`src/rtl/match_stick_game_if.sv`:
```
// Player-facing bundle of the match-stick controller: dipswitch move, raw buttons
// and the display/status outputs.
interface match_stick_game_if #(
  parameter int SW_W  = 4,
  parameter int CNT_W = 7,
  parameter int PL_W  = 1
);
  logic [SW_W-1:0]  dipswitches;
  logic [1:0]       pushbuttons;
  logic [15:0]      datain;
  logic [CNT_W-1:0] remaining;
  logic [PL_W-1:0]  player;
  logic             move_err;
  logic             game_over;

  modport master (
    output dipswitches, pushbuttons,
    input  datain, remaining, player, move_err, game_over
  );

  modport slave (
    input  dipswitches, pushbuttons,
    output datain, remaining, player, move_err, game_over
  );
endinterface

```
`src/rtl/match_stick_game.sv`:
```
// N-player subtraction game: debounced commit/restart buttons, move validation,
// player rotation, game-over and a 4-digit word for the seven-segment driver.
module match_stick_game #(
  parameter int NUM_PLAYERS     = 2,
  parameter int START_COUNT     = 100,
  parameter int MAX_TAKE        = 10,
  parameter int SW_W            = 4,
  parameter int DEBOUNCE_CYCLES = 50000
) (
  input logic              clk,
  input logic              rst,
  match_stick_game_if.slave bus
);
  localparam int CNT_W = $clog2(START_COUNT + 1);
  localparam int PL_W  = (NUM_PLAYERS > 2) ? $clog2(NUM_PLAYERS) : 1;
  localparam int DB_W  = $clog2(DEBOUNCE_CYCLES + 1);
  localparam int CMP_W = (SW_W > CNT_W) ? SW_W : CNT_W;

  localparam logic [1:0] PLAY = 2'd0;
  localparam logic [1:0] ERR  = 2'd1;
  localparam logic [1:0] OVER = 2'd2;

  function automatic logic [11:0] to_bcd(input logic [9:0] bin);
    logic [21:0] sh;
    sh = {12'd0, bin};
    for (int i = 0; i < 10; i++) begin
      for (int d = 0; d < 3; d++) begin
        if (sh[10 + 4*d +: 4] >= 4'd5) sh[10 + 4*d +: 4] = sh[10 + 4*d +: 4] + 4'd3;
      end
      sh = sh << 1;
    end
    return sh[21:10];
  endfunction

  function automatic logic [15:0] fmt(input logic [1:0] st, input logic [CNT_W-1:0] rem,
                                      input logic [PL_W-1:0] pl);
    logic [3:0] digit;
    digit = 4'(pl) + 4'd1;
    case (st)
      ERR:     return {digit, 12'hEEE};
      OVER:    return {digit, 12'hFFF};
      default: return {digit, to_bcd(10'(rem))};
    endcase
  endfunction

  logic [1:0]      sync_p0, sync_p1, deb_p2, deb_p3;
  logic [DB_W-1:0] db_cnt [2];
  logic            commit_pls, restart_pls;

  // Stage p0/p1: synchroniser; p2: debounced level; p3: previous level for edge detect
  always_ff @(posedge clk) begin
    if (rst) begin
      sync_p0 <= '0;
      sync_p1 <= '0;
      deb_p2  <= '0;
      deb_p3  <= '0;
      for (int i = 0; i < 2; i++) db_cnt[i] <= '0;
    end else begin
      sync_p0 <= bus.pushbuttons;
      sync_p1 <= sync_p0;
      deb_p3  <= deb_p2;
      for (int i = 0; i < 2; i++) begin
        if (sync_p1[i] == deb_p2[i]) begin
          db_cnt[i] <= '0;
        end else if (db_cnt[i] == DB_W'(DEBOUNCE_CYCLES - 1)) begin
          deb_p2[i] <= sync_p1[i];
          db_cnt[i] <= '0;
        end else begin
          db_cnt[i] <= db_cnt[i] + 1'b1;
        end
      end
    end
  end

  assign commit_pls  = deb_p2[0] & ~deb_p3[0];
  assign restart_pls = deb_p2[1] & ~deb_p3[1];

  logic [1:0]       state;
  logic [CNT_W-1:0] remaining;
  logic [PL_W-1:0]  player;
  logic [CMP_W-1:0] take_w, rem_w;
  logic             valid;
  logic [CNT_W-1:0] rem_next;
  logic [PL_W-1:0]  pl_next;

  // Validity is decided at the wider of the two widths so an oversized move never aliases
  always_comb begin
    take_w   = CMP_W'(bus.dipswitches);
    rem_w    = CMP_W'(remaining);
    valid    = (take_w != '0) && (take_w <= CMP_W'(MAX_TAKE)) && (take_w <= rem_w);
    rem_next = remaining - take_w[CNT_W-1:0];
    pl_next  = (player == PL_W'(NUM_PLAYERS - 1)) ? '0 : player + 1'b1;
  end

  always_ff @(posedge clk) begin
    if (rst || restart_pls) begin
      state     <= PLAY;
      remaining <= CNT_W'(START_COUNT);
      player    <= '0;
    end else if (commit_pls && state != OVER) begin
      if (valid) begin
        remaining <= rem_next;
        player    <= pl_next;
        state     <= (rem_next == '0) ? OVER : PLAY;
      end else begin
        state <= ERR;
      end
    end
  end

  logic [15:0] datain_p1;

  // Stage p1: display word lags the game registers by one clock
  always_ff @(posedge clk) begin
    if (rst) datain_p1 <= fmt(PLAY, CNT_W'(START_COUNT), '0);
    else     datain_p1 <= fmt(state, remaining, player);
  end

  assign bus.datain    = datain_p1;
  assign bus.remaining = remaining;
  assign bus.player    = player;
  assign bus.move_err  = (state == ERR);
  assign bus.game_over = (state == OVER);
endmodule

```
`src/flat_wrapper.sv`:
```
// flat-port wrapper written by rule: the top's interface ports become plain ports
module match_stick_game_flat 
#(
  parameter int NUM_PLAYERS     = 2,
  parameter int START_COUNT     = 100,
  parameter int MAX_TAKE        = 10,
  parameter int SW_W            = 4,
  parameter int DEBOUNCE_CYCLES = 50000
)
  (clk, rst, bus_dipswitches, bus_pushbuttons, bus_datain, bus_remaining, bus_player, bus_move_err, bus_game_over);
  match_stick_game_if #(.SW_W(SW_W), .CNT_W(7), .PL_W(1)) bus_i ();
  input logic clk;
  input logic rst;
  input wire logic [$bits(bus_i.dipswitches)-1:0] bus_dipswitches;
  input wire logic [$bits(bus_i.pushbuttons)-1:0] bus_pushbuttons;
  output wire logic [$bits(bus_i.datain)-1:0] bus_datain;
  output wire logic [$bits(bus_i.remaining)-1:0] bus_remaining;
  output wire logic [$bits(bus_i.player)-1:0] bus_player;
  output wire logic [$bits(bus_i.move_err)-1:0] bus_move_err;
  output wire logic [$bits(bus_i.game_over)-1:0] bus_game_over;
  assign bus_i.dipswitches = bus_dipswitches;
  assign bus_i.pushbuttons = bus_pushbuttons;
  assign bus_datain = bus_i.datain;
  assign bus_remaining = bus_i.remaining;
  assign bus_player = bus_i.player;
  assign bus_move_err = bus_i.move_err;
  assign bus_game_over = bus_i.game_over;
  match_stick_game #(.NUM_PLAYERS(NUM_PLAYERS), .START_COUNT(START_COUNT), .MAX_TAKE(MAX_TAKE), .SW_W(SW_W), .DEBOUNCE_CYCLES(DEBOUNCE_CYCLES)) u_core (.clk(clk), .rst(rst), .bus(bus_i));
endmodule
```
`config.mk`:
```
export PLATFORM = asap7
export DESIGN_NAME = match_stick_game_flat
export DESIGN_NICKNAME = d
export VERILOG_FILES = /design/src/rtl/match_stick_game_if.sv /design/src/rtl/match_stick_game.sv /design/src/flat_wrapper.sv
export SDC_FILE = /design/constraint.sdc
export NUM_CORES = 1
export LEC_CHECK = 0
export ABC_AREA = 0
export BUFFER_PORTS_ARGS = -buffer_cell BUFx2_ASAP7_75t_R
export CORE_UTILIZATION = 50
export CORNER = TC
export CTS_CLUSTER_DIAMETER = 30
export DETAILED_ROUTE_END_ITERATION = 10
export PLACE_DENSITY = 0.79
export SLEW_MARGIN = 10
export SYNTH_ARGS = -nofsm -noshare
export SYNTH_HDL_FRONTEND = slang
export SYNTH_SLANG_ARGS = --single-unit
```
`constraint.sdc`:
```
# times in ps, capacitances in fF
create_clock -name clk -period 1020 [get_ports clk]
set_input_delay 0 -clock clk [delete_from_list [all_inputs] [get_ports clk]]
set_output_delay 0 -clock clk [all_outputs]
set_load 1 [all_outputs]
```
---- After elaboration in Yosys (flattened, before gate mapping) ----
Memories as Yosys holds them, arrays and structs flattened.
Index checks and enable logic that the tools add are counted.
storage, ports and cells
  logic and storage cells ................. 191
  bits in read-only memories .............. 0
  bits in registers ....................... 32
  bits in latches ......................... 0
  memory bits (writable) .................. 32
  bits of input ports ..................... 8
  output and inout bits ................... 26
  memories kept ........................... 1
cells by class
  $lt $le $gt $ge ......................... 25
  multiplexer cells ....................... 99
  shift-type cells ........................ 0
  equality and inequality tests ........... 7
  add/sub/neg operators ................... 28
  divide/modulo/power cells ............... 0
  reductions and logical operators ........ 10
  bitwise gates (word level) .............. 12
  multipliers ............................. 0
memories
  memory         words  width  rd ports  clocked after memory_dff  wr ports  RTL line                RTL
  u_core.db_cnt  2      16     2         0                         2         match_stick_game.sv:47  logic [DB_W-1:0] db_cnt [2];
operators by type and width
  kind                                                                   count
  4-bit two-way mux                                                      46
  16-bit two-way mux                                                     6
  4-bit by 3-bit >= comparator with 1-bit output, second input constant  23
  4-bit by 2-bit adder with 4-bit output, second input constant          16
  3-bit two-way mux                                                      19
  16-bit by 1-bit adder with 16-bit output, second input constant        2
  16-bit == test, second input constant                                  2
  1-bit two-way mux                                                      25
  12-bit one-hot mux with 2 select lines                                 1
  3-bit by 2-bit adder with 3-bit output, second input constant          7
  4-bit by 7-bit less-or-equal comparator with 1-bit output              1
  7-bit logical NOT                                                      1
  7-bit by 4-bit subtractor with 7-bit output                            1
  1-bit OR                                                               6
  2-bit AND reduction                                                    3
  4-bit less-or-equal comparator, second input constant                  1
  2-bit two-way mux                                                      2
  1-bit NOT                                                              4
  4-bit nonzero test                                                     1
  1-bit logical AND                                                      3
  1-bit by 1-bit adder with 2-bit output, second input constant          1
  1-bit AND                                                              2
  1-bit == test                                                          2
  2-bit by 1-bit == test with 1-bit output, second input constant        1
  5 further kinds                                                        5

---- Depth between registers and ports, before layout ----
Gate-level depths: netlist of run 1.
  depth after elaboration ................. 35
  mapped depth ............................ 11
  depth with buffers taken out ............ 11

---- Least setup slack after synthesis of run 1 ----
No wires, ideal clock.
  kind .................................... reg-to-reg
  start point ............................. register u_core.remaining[0], in the netlist u_core.bus.remaining[0]
  end point ............................... register u_core.remaining[0], in the netlist u_core.bus.remaining[0]
  library setup time ...................... 20.3 ps
  arrival ................................. 340.8 ps
  data required time ...................... 999.7 ps
  period minus slack after synthesis ...... 361.1 ps
  setup slack ............................. 658.9 ps
  path buffers ............................ 1
  stages on the path, launching flop included .. 12
  path through ............................ DFFHQNx1 -> AND2x2 -> FAx1 -> INVx1 -> FAx1 -> INVx1 -> FAx1 -> OR3x1 -> NAND3x1 -> BUFx2 -> OR3x1 -> AND3x1
on the way
  word-level cells in the longest chain between the ends .. 3
  elaborated cells between the ends (all ways) .. 4
  those cells by class .................... add/sub (1); order compare (1); reduce/logical (2)
ends and longest elaborated chain
  what                                                       RTL line                 RTL
  start: declaration                                         match_stick_game.sv:79   logic [CNT_W-1:0] remaining;
  start signal: assignment                                   match_stick_game.sv:98   remaining <= CNT_W'(START_COUNT);
  start signal: assignment                                   match_stick_game.sv:102  remaining <= rem_next;
  4-bit by 7-bit less-or-equal comparator with 1-bit output  match_stick_game.sv:90   valid = (take_w != '0) && (take_w <= CMP_W'(MAX_TAKE)) && (take_w <= rem_w);
  1-bit logical AND                                          match_stick_game.sv:90
  2-bit AND reduction (no source line)                       n/a
Several ways; a longest one is shown, not always the timed one.
A chain may end at the register's enable or synchronous reset.

---- Worst setup path after layout of run 1 ----
  start point ............................. register u_core.remaining[1], in the netlist u_core.bus.remaining[1]
  end point ............................... register u_core.remaining[4], in the netlist u_core.bus.remaining[4]
The elaborated chain is that of the path after synthesis.

==> results of run 1 <==
[state kept, by name, summed over array words and instances (netlist names)]
name,cells
u_core.bus.datain,12
u_core.bus.player,1
u_core.bus.remaining,7
u_core.db_cnt,32
u_core.deb_p2,2
u_core.deb_p3,2
u_core.state,2
u_core.sync_p0,2
u_core.sync_p1,2
[cells in the mapped netlist, types with 2 or more instances]
| master | number | area [sq um] |
|---|---|---|
| DFFHQNx1_ASAP7_75t_R | 62 | 18.1 |
| INVx1_ASAP7_75t_R | 41 | 1.79 |
| AND3x1_ASAP7_75t_R | 36 | 3.15 |
| NAND2x1_ASAP7_75t_R | 30 | 2.62 |
| OR3x1_ASAP7_75t_R | 25 | 2.19 |
| BUFx2_ASAP7_75t_R | 21 | 1.53 |
| AND2x2_ASAP7_75t_R | 18 | 1.57 |
| NOR2x1_ASAP7_75t_R | 17 | 1.49 |
| OA21x2_ASAP7_75t_R | 13 | 1.33 |
| OA211x2_ASAP7_75t_R | 12 | 1.40 |
| OR2x2_ASAP7_75t_R | 10 | 0.875 |
| OR4x1_ASAP7_75t_R | 10 | 1.02 |
| XNOR2x2_ASAP7_75t_R | 10 | 1.60 |
| AO21x1_ASAP7_75t_R | 8 | 0.700 |
| OAI21x1_ASAP7_75t_R | 7 | 0.816 |
| MAJx2_ASAP7_75t_R | 5 | 0.656 |
| OR5x1_ASAP7_75t_R | 5 | 0.583 |
| XOR2x2_ASAP7_75t_R | 5 | 0.802 |
| AND4x1_ASAP7_75t_R | 4 | 0.408 |
| AO221x1_ASAP7_75t_R | 4 | 0.583 |
| FAx1_ASAP7_75t_R | 3 | 0.612 |
| OAI22x1_ASAP7_75t_R | 2 | 0.292 |
[layout by cell type, fill, tap and decap left out, types with 2 or more instances in the layout]
cell / netlist / routed
AND2x2_ASAP7_75t_R: 18 / 18
AND3x1_ASAP7_75t_R: 36 / 36
AND4x1_ASAP7_75t_R: 4 / 4
AO21x1_ASAP7_75t_R: 8 / 8
AO221x1_ASAP7_75t_R: 4 / 4
BUFx2_ASAP7_75t_R: 21 / 59
BUFx24_ASAP7_75t_R: 0 / 2
DFFHQNx1_ASAP7_75t_R: 62 / 62
FAx1_ASAP7_75t_R: 3 / 3
INVx1_ASAP7_75t_R: 41 / 41
MAJx2_ASAP7_75t_R: 5 / 5
NAND2x1_ASAP7_75t_R: 30 / 30
NOR2x1_ASAP7_75t_R: 17 / 17
OA211x2_ASAP7_75t_R: 12 / 12
OA21x2_ASAP7_75t_R: 13 / 13
OAI21x1_ASAP7_75t_R: 7 / 7
OAI22x1_ASAP7_75t_R: 2 / 2
OR2x2_ASAP7_75t_R: 10 / 10
OR3x1_ASAP7_75t_R: 25 / 25
OR4x1_ASAP7_75t_R: 10 / 10
OR5x1_ASAP7_75t_R: 5 / 5
TIELOx1_ASAP7_75t_R: 1 / 2
XNOR2x2_ASAP7_75t_R: 10 / 10
XOR2x2_ASAP7_75t_R: 5 / 5
[critical path, cell delays in order (launching register included)]
cell and delay [ps]:
DFFHQNx1_ASAP7_75t_R 110, FAx1_ASAP7_75t_R 34, INVx1_ASAP7_75t_R 21, FAx1_ASAP7_75t_R 20, INVx1_ASAP7_75t_R 22, FAx1_ASAP7_75t_R 34
OR3x1_ASAP7_75t_R 43, NAND3x1_ASAP7_75t_R 59, NOR2x1_ASAP7_75t_R 25, XNOR2x2_ASAP7_75t_R 32, AND2x2_ASAP7_75t_R 20
[metal layers]
layer | vias up | global-route usage [%]
M1 | 1284 | -
M3 | 132 | 12.6
M4 | 22 | 3.18
M2 | 1631 | 15.9
M5 | 0 | 1.60
M7 | - | 0
M6 | 0 | 0
[area by class of cell]
type                            count  area share (%)
Multi-Input combinational cell    234            46.6
Tap cell                           70            3.93
Sequential cell                    62            34.8
Timing Repair Buffer               49            6.88
Tie cell                            2           0.169
Inverter                           42            3.57
Clock buffer                       14            3.71
Clock inverter                      2           0.337
[per-stage QoR]
| stage | std cells | utilization (%) | total power, W |
|---|---|---|---|
| final | 475 | 57.8 | 0.000140 |
| after global routing | 475 | 57.8 | 0.000143 |
| after CTS | 474 | 57.7 | 0.000140 |
| after detailed placement | 441 | 54.0 | 0.0000790 |
| after global placement | 441 | 54.0 | 0.0000789 |
| after floorplan | 361 | - | 0.0000781 |
[worst max-delay path by stage]
| stage | end | slack [ps] | depth (start not counted) |
|---|---|---|---|
| 2_1_floorplan | u_core.bus.remaining[0]$_SDFFE_PP0P_ | 659 | 11 |
| 3_3_place_gp | u_core.bus.remaining[4]$_SDFFE_PP0P_ | 598 | 10 |
| 3_5_place_dp | u_core.bus.remaining[4]$_SDFFE_PP0P_ | 591 | 10 |
| 4_1_cts | u_core.bus.remaining[4]$_SDFFE_PP0P_ | 584 | 10 |
| 5_1_grt | u_core.bus.remaining[4]$_SDFFE_PP0P_ | 561 | 10 |
| 6_report | u_core.bus.remaining[4]$_SDFFE_PP0P_ | 583 | 10 |
[power by group through the flow]
stage / registers [W] / logic, W / clock network (W)
3_3_place_gp: 0.0000750 / 0.00000392 / 0
4_1_cts: 0.0000718 / 0.00000507 / 0.0000635
3_5_place_dp: 0.0000750 / 0.00000397 / 0
6_report: 0.0000718 / 0.00000517 / 0.0000632
5_1_grt: 0.0000718 / 0.00000544 / 0.0000658
2_1_floorplan: 0.0000750 / 0.00000312 / 0
[cell families after synthesis]
kind of cell	synth area share (%)
compound gates	12.7
xor+xnor	5.65
fa+ha+maj	2.78
buf+inv	7.41
flops	39.6
other cells	0.0958
simple gates	31.7
[repair_timing]
| item | 4_1_cts | 5_1_grt |
|---|---|---|
| setup buffers | 0 | 0 |
| hold buffers | 17 | 1 |
| hold endpoints to repair | 16 | 1 |
| gates resized for setup | 0 | 0 |
==> run summary, run 1 <==
The count of final max-slew check failures came out at 0. For this run, the leading register cell type out of synthesis is DFFHQNx1_ASAP7_75t_R. The H-tree was split into 3 levels. The count of unique library cells instantiated by Yosys is 34. The proportion of power drawn by combinational gates is 3.7%. The area of the core came out at 89.8 sq um.

The height of the die came out at around 12 microns. The final setup TNS came out at 0 ps. The maximum fanout count along the critical path came out at 13. The cell area after synthesis came out at about 46 sq um.

The max-capacitance violation count came out at 0. The worst reg-to-reg setup slack is roughly 600 ps. The clock latency reported for the late side of the worst-skew pair came out at 64 ps. In this run the power density over the cells is roughly 2700 mW/mm^2. Setup repair after global routing left no endpoint under its margin. The tree is rooted in a BUFx2_ASAP7_75t_R. The finished cells cover just over 50 sq um. In the synthesized netlist the async set-or-reset flop fraction comes to 0%. The total number of placement rows is 35. The fmax is ~2300 MHz.

The internal portion of the total power is about 0.00011 W. For hold timing, the worst endpoint is u_core.bus.datain[2]$_SDFF_PP0_. The sequential cell area in the final layout is about 18 sq um. The worst slack after detailed placement is about 590 ps.

The critical path launch point type is a register. The shortest clock period the worst path allows after layout came out at roughly 440 ps. The first-pass GRT wire length is 1.23 mm. The minimum setup slack in the final design came out at 583 ps. TritonCTS built the clock tree.

The area of placed instances is 48.5 sq um. Of the available clock period, the critical path in the final layout requires 42.8%. The horizontal die dimension is between 10 and 15 microns. Setup violations remaining at the end of the flow were counted as 0. The routed wire length on M3 came out at about 350 microns. In the final layout, the multi-input gates occupy about 24 sq um. The layout has around 470 filler cells. The worst hold path begins at rst. Once the floorplan was initialized, standard cells occupied roughly half of the core.

Summing the sequential cell areas from Yosys gives around two fifths of the chip area. The area of the die is 134 sq um. The largest net degree at the start of global routing is 21. The total clock buffers created by CTS came out at 9. The worst setup path is of the register to register kind. The detailed-routing iteration count for the pre-antenna-repair pass came out at 3. STA puts the critical path data required time at between 1000 and 1500 ps.

The critical register-to-register path startpoint is u_core.bus.remaining[1]$_SDFFE_PP0P_. The smallest hold slack came out at approximately 8.2 ps. The standby leakage power came out at slightly above 50 nW. The critical path starts at u_core.bus.remaining[1]$_SDFFE_PP0P_.

The DRC marker count from the first detailed-route iteration came out at 76. The fraction of power consumed by the clock network is a little under half. Using the TritonRoute via totals, the vias-per-cell ratio works out to around 6.5. After detailed routing, the average wire length per cell comes to ~1.5 microns.

The peak supply drop came out at ~1.3 mV. The share of power burned in registers is 51.2%. The longest clock path from root to sink contains 2 buffers. STA classifies the critical path endpoint as a register. The via count of the first global-routing pass came out at ~2,900. The arrival time reported for the critical path endpoint came out at ~490 ps. The net switching power figure is 0.0000301 W.

In this run the remaining antenna-violating nets after routing total 0. The number of clock sinks seen by CTS is just over 60. The placer's final routability congestion estimate is 0.512. The via count came out at about 3,100.

The cell depth of the worst min-delay path is 5. The highest metal layer carrying signal wires in the routed design is M5. The total number of yosys warnings came out at 1. For this block, the routed nets add up to slightly above 700 microns of wire. The number of standard cells after synthesis is 360. The net switching share of the total power is about 21%. The number of hold violations in the final report is 0.

The leftover overflow at the end of global routing is 0. The post-synthesis area per instance came out at about 0.13 sq um. In this run the critical register-to-register path is captured at u_core.bus.remaining[4]$_SDFFE_PP0P_.

Clock-pin slew was measured on the worst setup and hold paths at 37 ps. The wire-length estimate of the detail-placed layout is about 500 microns. The total routing usage reported by global routing came out at about 6.8%. The post-synthesis register bit count came out at between 60 and 70. The DRC violation count after routing is 0.

At the end of the flow, the number of nets in the layout was 411. The antenna cell count is 0. In the detailed route, the total length drawn on M4 is just over 60 microns.

The worst pin sits at a relative slew slack of 46.6%. During I/O placement, the number of pins put on the boundary was 34. The worst clock skew is between 7 and 8 ps. The run finished with clean final reports. The M2 wire length is ~300 microns. The slew of the pin with the lowest slew margin came out at about 170 ps. The depth of the worst register-to-register path is 10. Port buffering added 31 buffers. The post-route netlist has a little over a third of its cells at a drive strength greater than 1. The tightest min-delay check is of the input pin to register type. The area added between synthesis and finish is 13.6%.
Power figures use the tool's default switching activity.
==> run 2: changes to the inputs <==
PLACE_DENSITY = 0.82   (was 0.79)
clock period = 370 ps   (was 1020 ps; I/O delays follow)
==> run 2 against run 1 <==
  * Global-route usage increased by 0.14 points
  * Largest cell class unchanged
  * Highest routed layer unchanged
  * Hold slack got worse by 7.5 ps
  * Non-clock buffer count increased by 7
==> run summary, run 2 (same netlist as run 1, synthesis figures left out) <==
The flow ran to the end, and the final reports show no timing, DRC or antenna violations. The horizontal die dimension came out at 11.6 microns (unchanged). The worst setup path is launched from a register.

The final setup TNS is 0 ps (unchanged). The DRC marker count from the first detailed-route iteration came to 97 (+28%). The total design power is 0.000349 W (+150%). The total power density per cell area is 6680 mW/mm^2 (+150%). The arrival time reported for the critical path endpoint came to 399 ps (-87 ps).

In this run the top signal layer used is M5. The wire length on M4 came out at 66 microns (+8.2%). The antenna cell count was 0 (unchanged).

The via count of the first global-routing pass came out at 2,972 (+1.7%). The worst clock skew came to 5.80 ps (-1.47 ps). The total setup violations reported at the end of the flow came out at 0 (unchanged). The flip-flop count of the largest register after layout is 32 (unchanged). The count of fill cells added during filler insertion is 464 (-1.7%). u_core.db_cnt holds more flip-flops than any other register. The worst hold path begins at bus_dipswitches[2]. The minimum setup slack in the final design came out at 25.0 ps (-558 ps). The most critical setup path has its endpoint at u_core.state[1]$_SDFFE_PP0P_. The height of the die came to 11.6 microns (unchanged). The post-detailed-routing wire length is 724 microns (unchanged).

TritonCTS built the clock tree. The total routing usage reported by global routing came to 6.91% (+0.14 points). The total number of placement rows came out at 35 (unchanged).

Leaving out fill and tap cells, the most frequent cells in the layout are 62 x DFFHQNx1_ASAP7_75t_R, 54 x BUFx2_ASAP7_75t_R, 41 x INVx1_ASAP7_75t_R, 36 x AND3x1_ASAP7_75t_R, 30 x NAND2x1_ASAP7_75t_R. The area of the die is 134 sq um (unchanged). The worst setup path is captured at a register.

The routed via count divided by cell count came out at 6.47 (+0.12%). The post-route antenna net violation count came out at 0 (unchanged). The slew of the pin with the lowest slew margin is 116 ps (-55.1 ps). The placer's final routability congestion estimate is 0.519 (+1.4%).

The capture instance of the worst register-to-register path is u_core.state[1]$_SDFFE_PP0P_. The first-pass GRT wire length is 1.25 mm (+1.6%). The total clock buffers created by CTS is 9 (unchanged).

The initial standard-cell utilization of the core came out at 50.8% (unchanged). By startpoint and endpoint, the worst setup path is classified as register to register. The maximum buffer depth of the clock tree came out at 2 (unchanged).

The DRC violation count after routing is 0 (unchanged). The count of nets after finishing is 418 (+1.7%). The post-route fraction of the period consumed by the critical path is 93.3% (+50 points). The via count came out at 3,118 (+1.6%). The fmax came out at 2900 MHz (+27%).

The clock latency reported for the late side of the worst-skew pair is 62 ps (-2 ps). The peak supply drop came out at 1.87 mV (+40%). The shortest clock period the worst path allows after layout came out at 345 ps (-91.7 ps).

The root buffer cell is BUFx2_ASAP7_75t_R. The number of ports placed on the die boundary is 34 (unchanged). The max-capacitance violation count came to 0 (unchanged). The half-perimeter wire length after placement is 530 microns (+5.7%).

The post-route standard cell area excluding fillers came to 52.2 sq um (+0.59%). The count of final max-slew check failures is 0 (unchanged). The critical register-to-register path startpoint is u_core.bus.remaining[0]$_SDFFE_PP0P_. The library cell used most frequently in the layout, excluding fill and tap cells, is DFFHQNx1_ASAP7_75t_R. The standby leakage power came out at 51.8 nW (+2.2%). The worst hold path belongs to the class input pin to register. The detailed-routing iteration count for the pre-antenna-repair pass came out at 4 (+1). The post-CTS setup-driven buffer insertion count came out at 0 (unchanged). The total number of H-tree levels is 3 (unchanged). The number of hold violations in the final report came out at 0 (unchanged).

The worst reg-to-reg setup slack is 25 ps (-558 ps). The M2 wire length is 296 microns (-2.0%). The worst slack after detailed placement came out at 14.0 ps (-577 ps). The leftover overflow at the end of global routing is 0 (unchanged). The routed wire length on M3 is 342 microns (-1.2%). The wire length per cell after detailed routing came to 1.50 microns (-1.5%). The area of the core is 89.8 sq um (unchanged). The proportion of layout cells with a drive suffix above 1 came to 36.2% (+1.4 points). The most critical setup path has its startpoint at u_core.bus.remaining[0]$_SDFFE_PP0P_. The clock-pin slew reported for the worst setup and hold paths after clock tree synthesis is 32 ps (-6 ps). The area of placed instances came out at 49.4 sq um (+2.0%).

Setup repair after global routing left no endpoint under its margin. The largest net degree at the start of global routing is 17 (-19%). The depth of the worst register-to-register path came out at 11 (+1). The required time at the worst-slack endpoint came out at 424 ps (-646 ps). The maximum fanout count along the critical path came out at 11 (-2).

The number of I/O port buffers is 31 (unchanged). Relative to the synthesized area, the layout overhead comes to 14.3%. The tightest slew margin relative to the limit was 63.9% (+17 points). The number of clock sinks seen by CTS is 62 (unchanged).
run 2: changes by cell type in the layout (fill, tap and decap cells not counted), sizes merged:
cell / previous run / this run
BUF: 63 / 71
INV: 44 / 43
run 2: timing repair:
| action | 4_1_cts | 5_1_grt |
|---|---|---|
| endpoints found under the setup margin | 0 | 2 |
| endpoints found under the hold margin | 15 | 1 |
| resized for setup | 0 | 1 |
| hold buffers | 13 | 1 |
run 2: power by group:
group / total [W] / switching, W / leakage (nW) / internal (W)
Clock: 0.000137 / 0.0000698 / 1.85 / 0.0000673
Sequential: 0.000198 / 0.000000647 / 13.5 / 0.000197
Combinational: 0.0000138 / 0.00000722 / 36.4 / 0.00000659
run 2: how the worst min path moves through the flow:
stage                                                end  slack [ps]  cells after the start
floorplan                   u_core.sync_p0[0]$_SDFF_PP0_           6                      1
global placement            u_core.sync_p0[0]$_SDFF_PP0_          23                      2
detailed placement          u_core.sync_p0[1]$_SDFF_PP0_          23                      2
CTS                 u_core.bus.remaining[2]$_SDFFE_PP1P_        0.02                      4
global route                u_core.sync_p0[0]$_SDFF_PP0_         0.4                      5
finish              u_core.bus.remaining[2]$_SDFFE_PP1P_         0.7                      4
run 2: critical path: stages, from the launching register on:
cell,delay (ps)
DFFHQNx1_ASAP7_75t_R,58
AND2x2_ASAP7_75t_R,28
FAx1_ASAP7_75t_R,21
INVx1_ASAP7_75t_R,18
FAx1_ASAP7_75t_R,23
INVx1_ASAP7_75t_R,19
FAx1_ASAP7_75t_R,29
OR3x1_ASAP7_75t_R,32
NAND3x2_ASAP7_75t_R,25
OR5x1_ASAP7_75t_R,51
OA21x2_ASAP7_75t_R,21
NOR2x1_ASAP7_75t_R,10
run 2: cell type report:
cell class	instances	area (sq um)	share of cell area [%]
inverters	42	1.85	3.55
repair buffers	56	4.24	8.13
flip-flops and latches	62	18.1	34.6
multi-input cells	234	24.3	46.5
clock buffers	15	1.53	2.93
clock inverters	1	0.0729	0.140
well taps	70	2.04	3.91
tie cells	2	0.0875	0.168
run 2: per-layer routing:
| layer | track usage (%) | vias to the layer above |
|---|---|---|
| M7 | 0 | - |
| M5 | 2.71 | 0 |
| M2 | 16.0 | 1654 |
| M6 | 0 | 0 |
| M3 | 13.4 | 146 |
| M1 | - | 1299 |
| M4 | 1.78 | 19 |
run 2: stage by stage:
step                      cells  hold slack (ps)  util (%)
after floorplan             361             6.05         -
after CTS                   481           0.0224      57.9
after global routing        482            0.385      58.1
final                       482            0.670      58.1
after detailed placement    452             23.0      55.0
after global placement      452             22.6      55.0
==> run 3: changes to the inputs <==
ABC_AREA = 1   (was 0)
GPL_ROUTABILITY_DRIVEN = 0   (was unset)
RECOVER_POWER = 25   (was unset)
==> run 3 against run 2 <==
  * Synthesized cell count up 3.3%
  * Non-clock buffer count unchanged
  * Clock skew down 0.34 ps
  * Clock power down 12%
  * First-iteration DRC count down 51%
  * Routed wire length down 2.8%
  * Design area down 0.28%
  * Count of clock-buffer cells in the layout unchanged
  * Synthesized area down 0.32%
  * Largest cell class unchanged
  * Largest power group unchanged
==> run summary, run 3 <==
The worst setup path is launched from a register. The flip-flop count of the largest register after layout came out at 32 (unchanged). The worst setup path is captured at a register. The horizontal die dimension was 11.5 microns (-0.13%). In the post-synthesis netlist, the biggest area contributors are DFFHQNx1_ASAP7_75t_R 40%, INVx1_ASAP7_75t_R 7.3%, NAND2x1_ASAP7_75t_R 6.9%.

The half-perimeter wire length after placement came out at 542 microns (+2.3%). The total number of yosys warnings was 1 (unchanged). The number of standard cells after synthesis came out at 372 (+3.3%). The count of unique library cells instantiated by Yosys is 34 (unchanged).

The final setup TNS came out at 0 ps (unchanged). The post-synthesis register bit count is 62 (unchanged). The via count of the first global-routing pass is 2,914 (-2.0%). The shortest clock period the worst path allows after layout was 354 ps (+9.43 ps). The standby leakage power came out at 49.4 nW (-4.7%). Of all cell types, the one taking the most synthesized area is DFFHQNx1_ASAP7_75t_R.

The sequential area share after synthesis was 39.7% (+0.13 points). The clock-pin slew reported for the worst setup and hold paths after clock tree synthesis came out at 28 ps (-3 ps). The detailed-routing iteration count for the pre-antenna-repair pass came out at 2 (-2). The area added between synthesis and finish is 14.3% (about the same). The area of the core is 89.8 sq um (unchanged). The share of synthesized registers carrying an async set or reset is 0% (unchanged). The maximum buffer depth of the clock tree is 2 (unchanged). The area of the die is 133 sq um (-0.26%). The post-route antenna net violation count was 0 (unchanged). The post-route fraction of the period consumed by the critical path is 95.8% (+2.5 points). The library cell used most frequently in the layout, excluding fill and tap cells, is INVx1_ASAP7_75t_R. In the layout the commonest cells are 76 x INVx1_ASAP7_75t_R, 61 x DFFHQNx1_ASAP7_75t_R, 59 x BUFx2_ASAP7_75t_R, 36 x NAND2x1_ASAP7_75t_R, 30 x AND3x1_ASAP7_75t_R. The number of ports placed on the die boundary was 34 (unchanged). The worst clock skew came to 5.46 ps (-0.341 ps).

The worst reg-to-reg setup slack was 16 ps (-9 ps). The run finished with clean final reports. The top cell type's share of synthesized area came out at 39.7% (+0.13 points).

The number of clock sinks seen by CTS is 62 (unchanged). The proportion of layout cells with a drive suffix above 1 came to 30.9% (-5.2 points). The number of hold violations in the final report came out at 0 (unchanged). The DRC violation count after routing is 0 (unchanged). The height of the die is 11.5 microns (-0.13%). The post-synthesis area per instance came to 0.122 sq um (-3.5%). The wire length per cell after detailed routing is 1.40 microns (-6.8%). The depth of the worst register-to-register path is 13 (+2).

The cell depth of the worst min-delay path came out at 5 (+1). The required time at the worst-slack endpoint came out at 416 ps (-8 ps). The number of I/O port buffers is 31 (unchanged). The tree is rooted in a BUFx2_ASAP7_75t_R. The largest net degree at the start of global routing is 15 (-2). The post-detailed-routing wire length came to 704 microns (-2.8%). The maximum fanout count along the critical path is 7 (-4). The total routing usage reported by global routing came out at 6.92% (+0.0099 points). The total design power came out at 0.000333 W (-4.5%). The most used standard cell by instance count after synthesis is INVx1_ASAP7_75t_R. The initial standard-cell utilization of the core came out at 50.7% (-0.16 points).

The total clock buffers created by CTS is 9 (unchanged). The total setup violations reported at the end of the flow came out at 0 (unchanged). Ranked by instance count, the synthesized netlist is headed by 76 x INVx1_ASAP7_75t_R, 62 x DFFHQNx1_ASAP7_75t_R, 36 x NAND2x1_ASAP7_75t_R. The clock latency reported for the late side of the worst-skew pair came out at 62 ps (about the same). For this run, the leading register cell type out of synthesis is DFFHQNx1_ASAP7_75t_R. The fmax came out at 2820 MHz (-2.7%). The tightest slew margin relative to the limit is 80.0% (+16 points). The via count came out at 3,017 (-3.2%).

The peak supply drop came to 1.79 mV (-4.7%). The routed via count divided by cell count is 6.00 (-7.3%). The cell area after synthesis came out at 45.5 sq um (-0.32%). The count of fill cells added during filler insertion is 482 (+3.9%). The TritonCTS clock tree is done. The arrival time reported for the critical path endpoint came to 401 ps (about the same). The total number of H-tree levels came out at 3 (unchanged). The total power density per cell area is 6400 mW/mm^2 (-4.3%). The worst hold path belongs to the class input pin to register.

The DRC marker count from the first detailed-route iteration came out at 48 (-51%). The first-pass GRT wire length came out at 1.22 mm (-2.6%). Setup repair after global routing left no endpoint under its margin.

The total number of placement rows is 35 (unchanged). The worst setup path is of the register to register kind. The antenna cell count came out at 0 (unchanged). The count of nets after finishing came out at 440 (+5.3%). The leftover overflow at the end of global routing came out at 0 (unchanged). The slew of the pin with the lowest slew margin came to 64.0 ps (-51.7 ps).

The largest register by flop count is u_core.db_cnt. The count of final max-slew check failures came out at 0 (unchanged). The max-capacitance violation count came to 0 (unchanged).
[run 3: metal layers]
| metal | routed length (microns) | part of all wire, % | track usage, % | vias up |
|---|---|---|---|---|
| M7 | 0 | 0 | 0 | - |
| M2 | 259 | 37 | 13.7 | 1603 |
| M4 | 44 | 6.3 | 2.51 | 33 |
| M6 | 0 | 0 | 0 | 0 |
| M3 | 377 | 54 | 15.2 | 106 |
| M5 | 22 | 3.1 | 2.17 | 0 |
| M1 | - | - | - | 1275 |
[run 3: final cells by class]
type	instances	area [sq um]	share of cell area, %
multi-input cells	215	22.4	43.1
inverters	83	3.86	7.42
well taps	70	2.04	3.92
repair buffers	56	4.21	8.10
flip-flops and latches	62	18.1	34.8
clock buffers	15	1.31	2.52
tie cells	2	0.0875	0.168
[run 3: through the flow]
stage	hold WS (ps)	util (%)	worst slack [ps]	instances	area [sq um]
after global placement	25.2	55.1	20.4	471	49.5
final	8.19	58.0	15.5	503	52.1
after floorplan	-0.439	-	17.0	373	45.6
after global routing	2.19	58.0	0.512	503	52.1
after CTS	3.38	57.8	13.7	501	51.9
after detailed placement	25.1	55.1	15.3	471	49.5
[run 3: cells by family (layout without fill, tap and decap cells)]
family | after synthesis | count (layout) | synth area share (%)
adders and majority gates | 3 | 3 | 1.35
and+or+nand+nor | 129 | 129 | 26.1
DFF | 62 | 62 | 39.7
xor gates and xnor gates | 12 | 12 | 4.29
AOI/OAI and AO/OA | 71 | 71 | 17.6
buffers and inverters | 94 | 154 | 10.9
other | 1 | 2 | 0.0961
[run 3: worst paths after layout]
kind,start,endpoint
hold reg to reg,u_core.sync_p0[0]$_SDFF_PP0_,u_core.sync_p1[0]$_SDFF_PP0_
setup / recovery,u_core.bus.remaining[4]$_SDFFE_PP0P_,u_core.bus.datain[2]$_SDFF_PP0_
setup reg to reg,u_core.bus.remaining[4]$_SDFFE_PP0P_,u_core.bus.datain[2]$_SDFF_PP0_
hold / removal,bus_pushbuttons[0],u_core.sync_p0[0]$_SDFF_PP0_
[run 3: power by group]
group,leakage [nW],switching (W),total (W),internal (W)
Combinational,34.4,0.00000777,0.0000156,0.00000778
Sequential,13.6,0.000000511,0.000198,0.000197
Clock,1.40,0.0000665,0.000120,0.0000531
[run 3: what timing repair did]
| action | 4_1_cts | 5_1_grt |
|---|---|---|
| setup endpoints to repair | 0 | 2 |
| hold buffers | 15 | 1 |
| gates resized for setup | 0 | 1 |
| hold endpoints to repair | 19 | 1 |
| setup buffers | 0 | 1 |
[run 3: worst max-delay path: stages (launching register included)]
cell	delay, ps
DFFHQNx2_ASAP7_75t_R	79
INVx5_ASAP7_75t_R	21
NOR2x2_ASAP7_75t_R	17
NOR2x2_ASAP7_75t_R	17
INVx2_ASAP7_75t_R	10
OAI21x1_ASAP7_75t_R	32
NAND2x1_ASAP7_75t_R	18
OAI21x1_ASAP7_75t_R	14
AOI21x1_ASAP7_75t_R	26
XOR2x2_ASAP7_75t_R	45
AOI21x1_ASAP7_75t_R	15
NOR2x1_ASAP7_75t_R	18
OAI21x1_ASAP7_75t_R	13
AOI21x1_ASAP7_75t_R	12
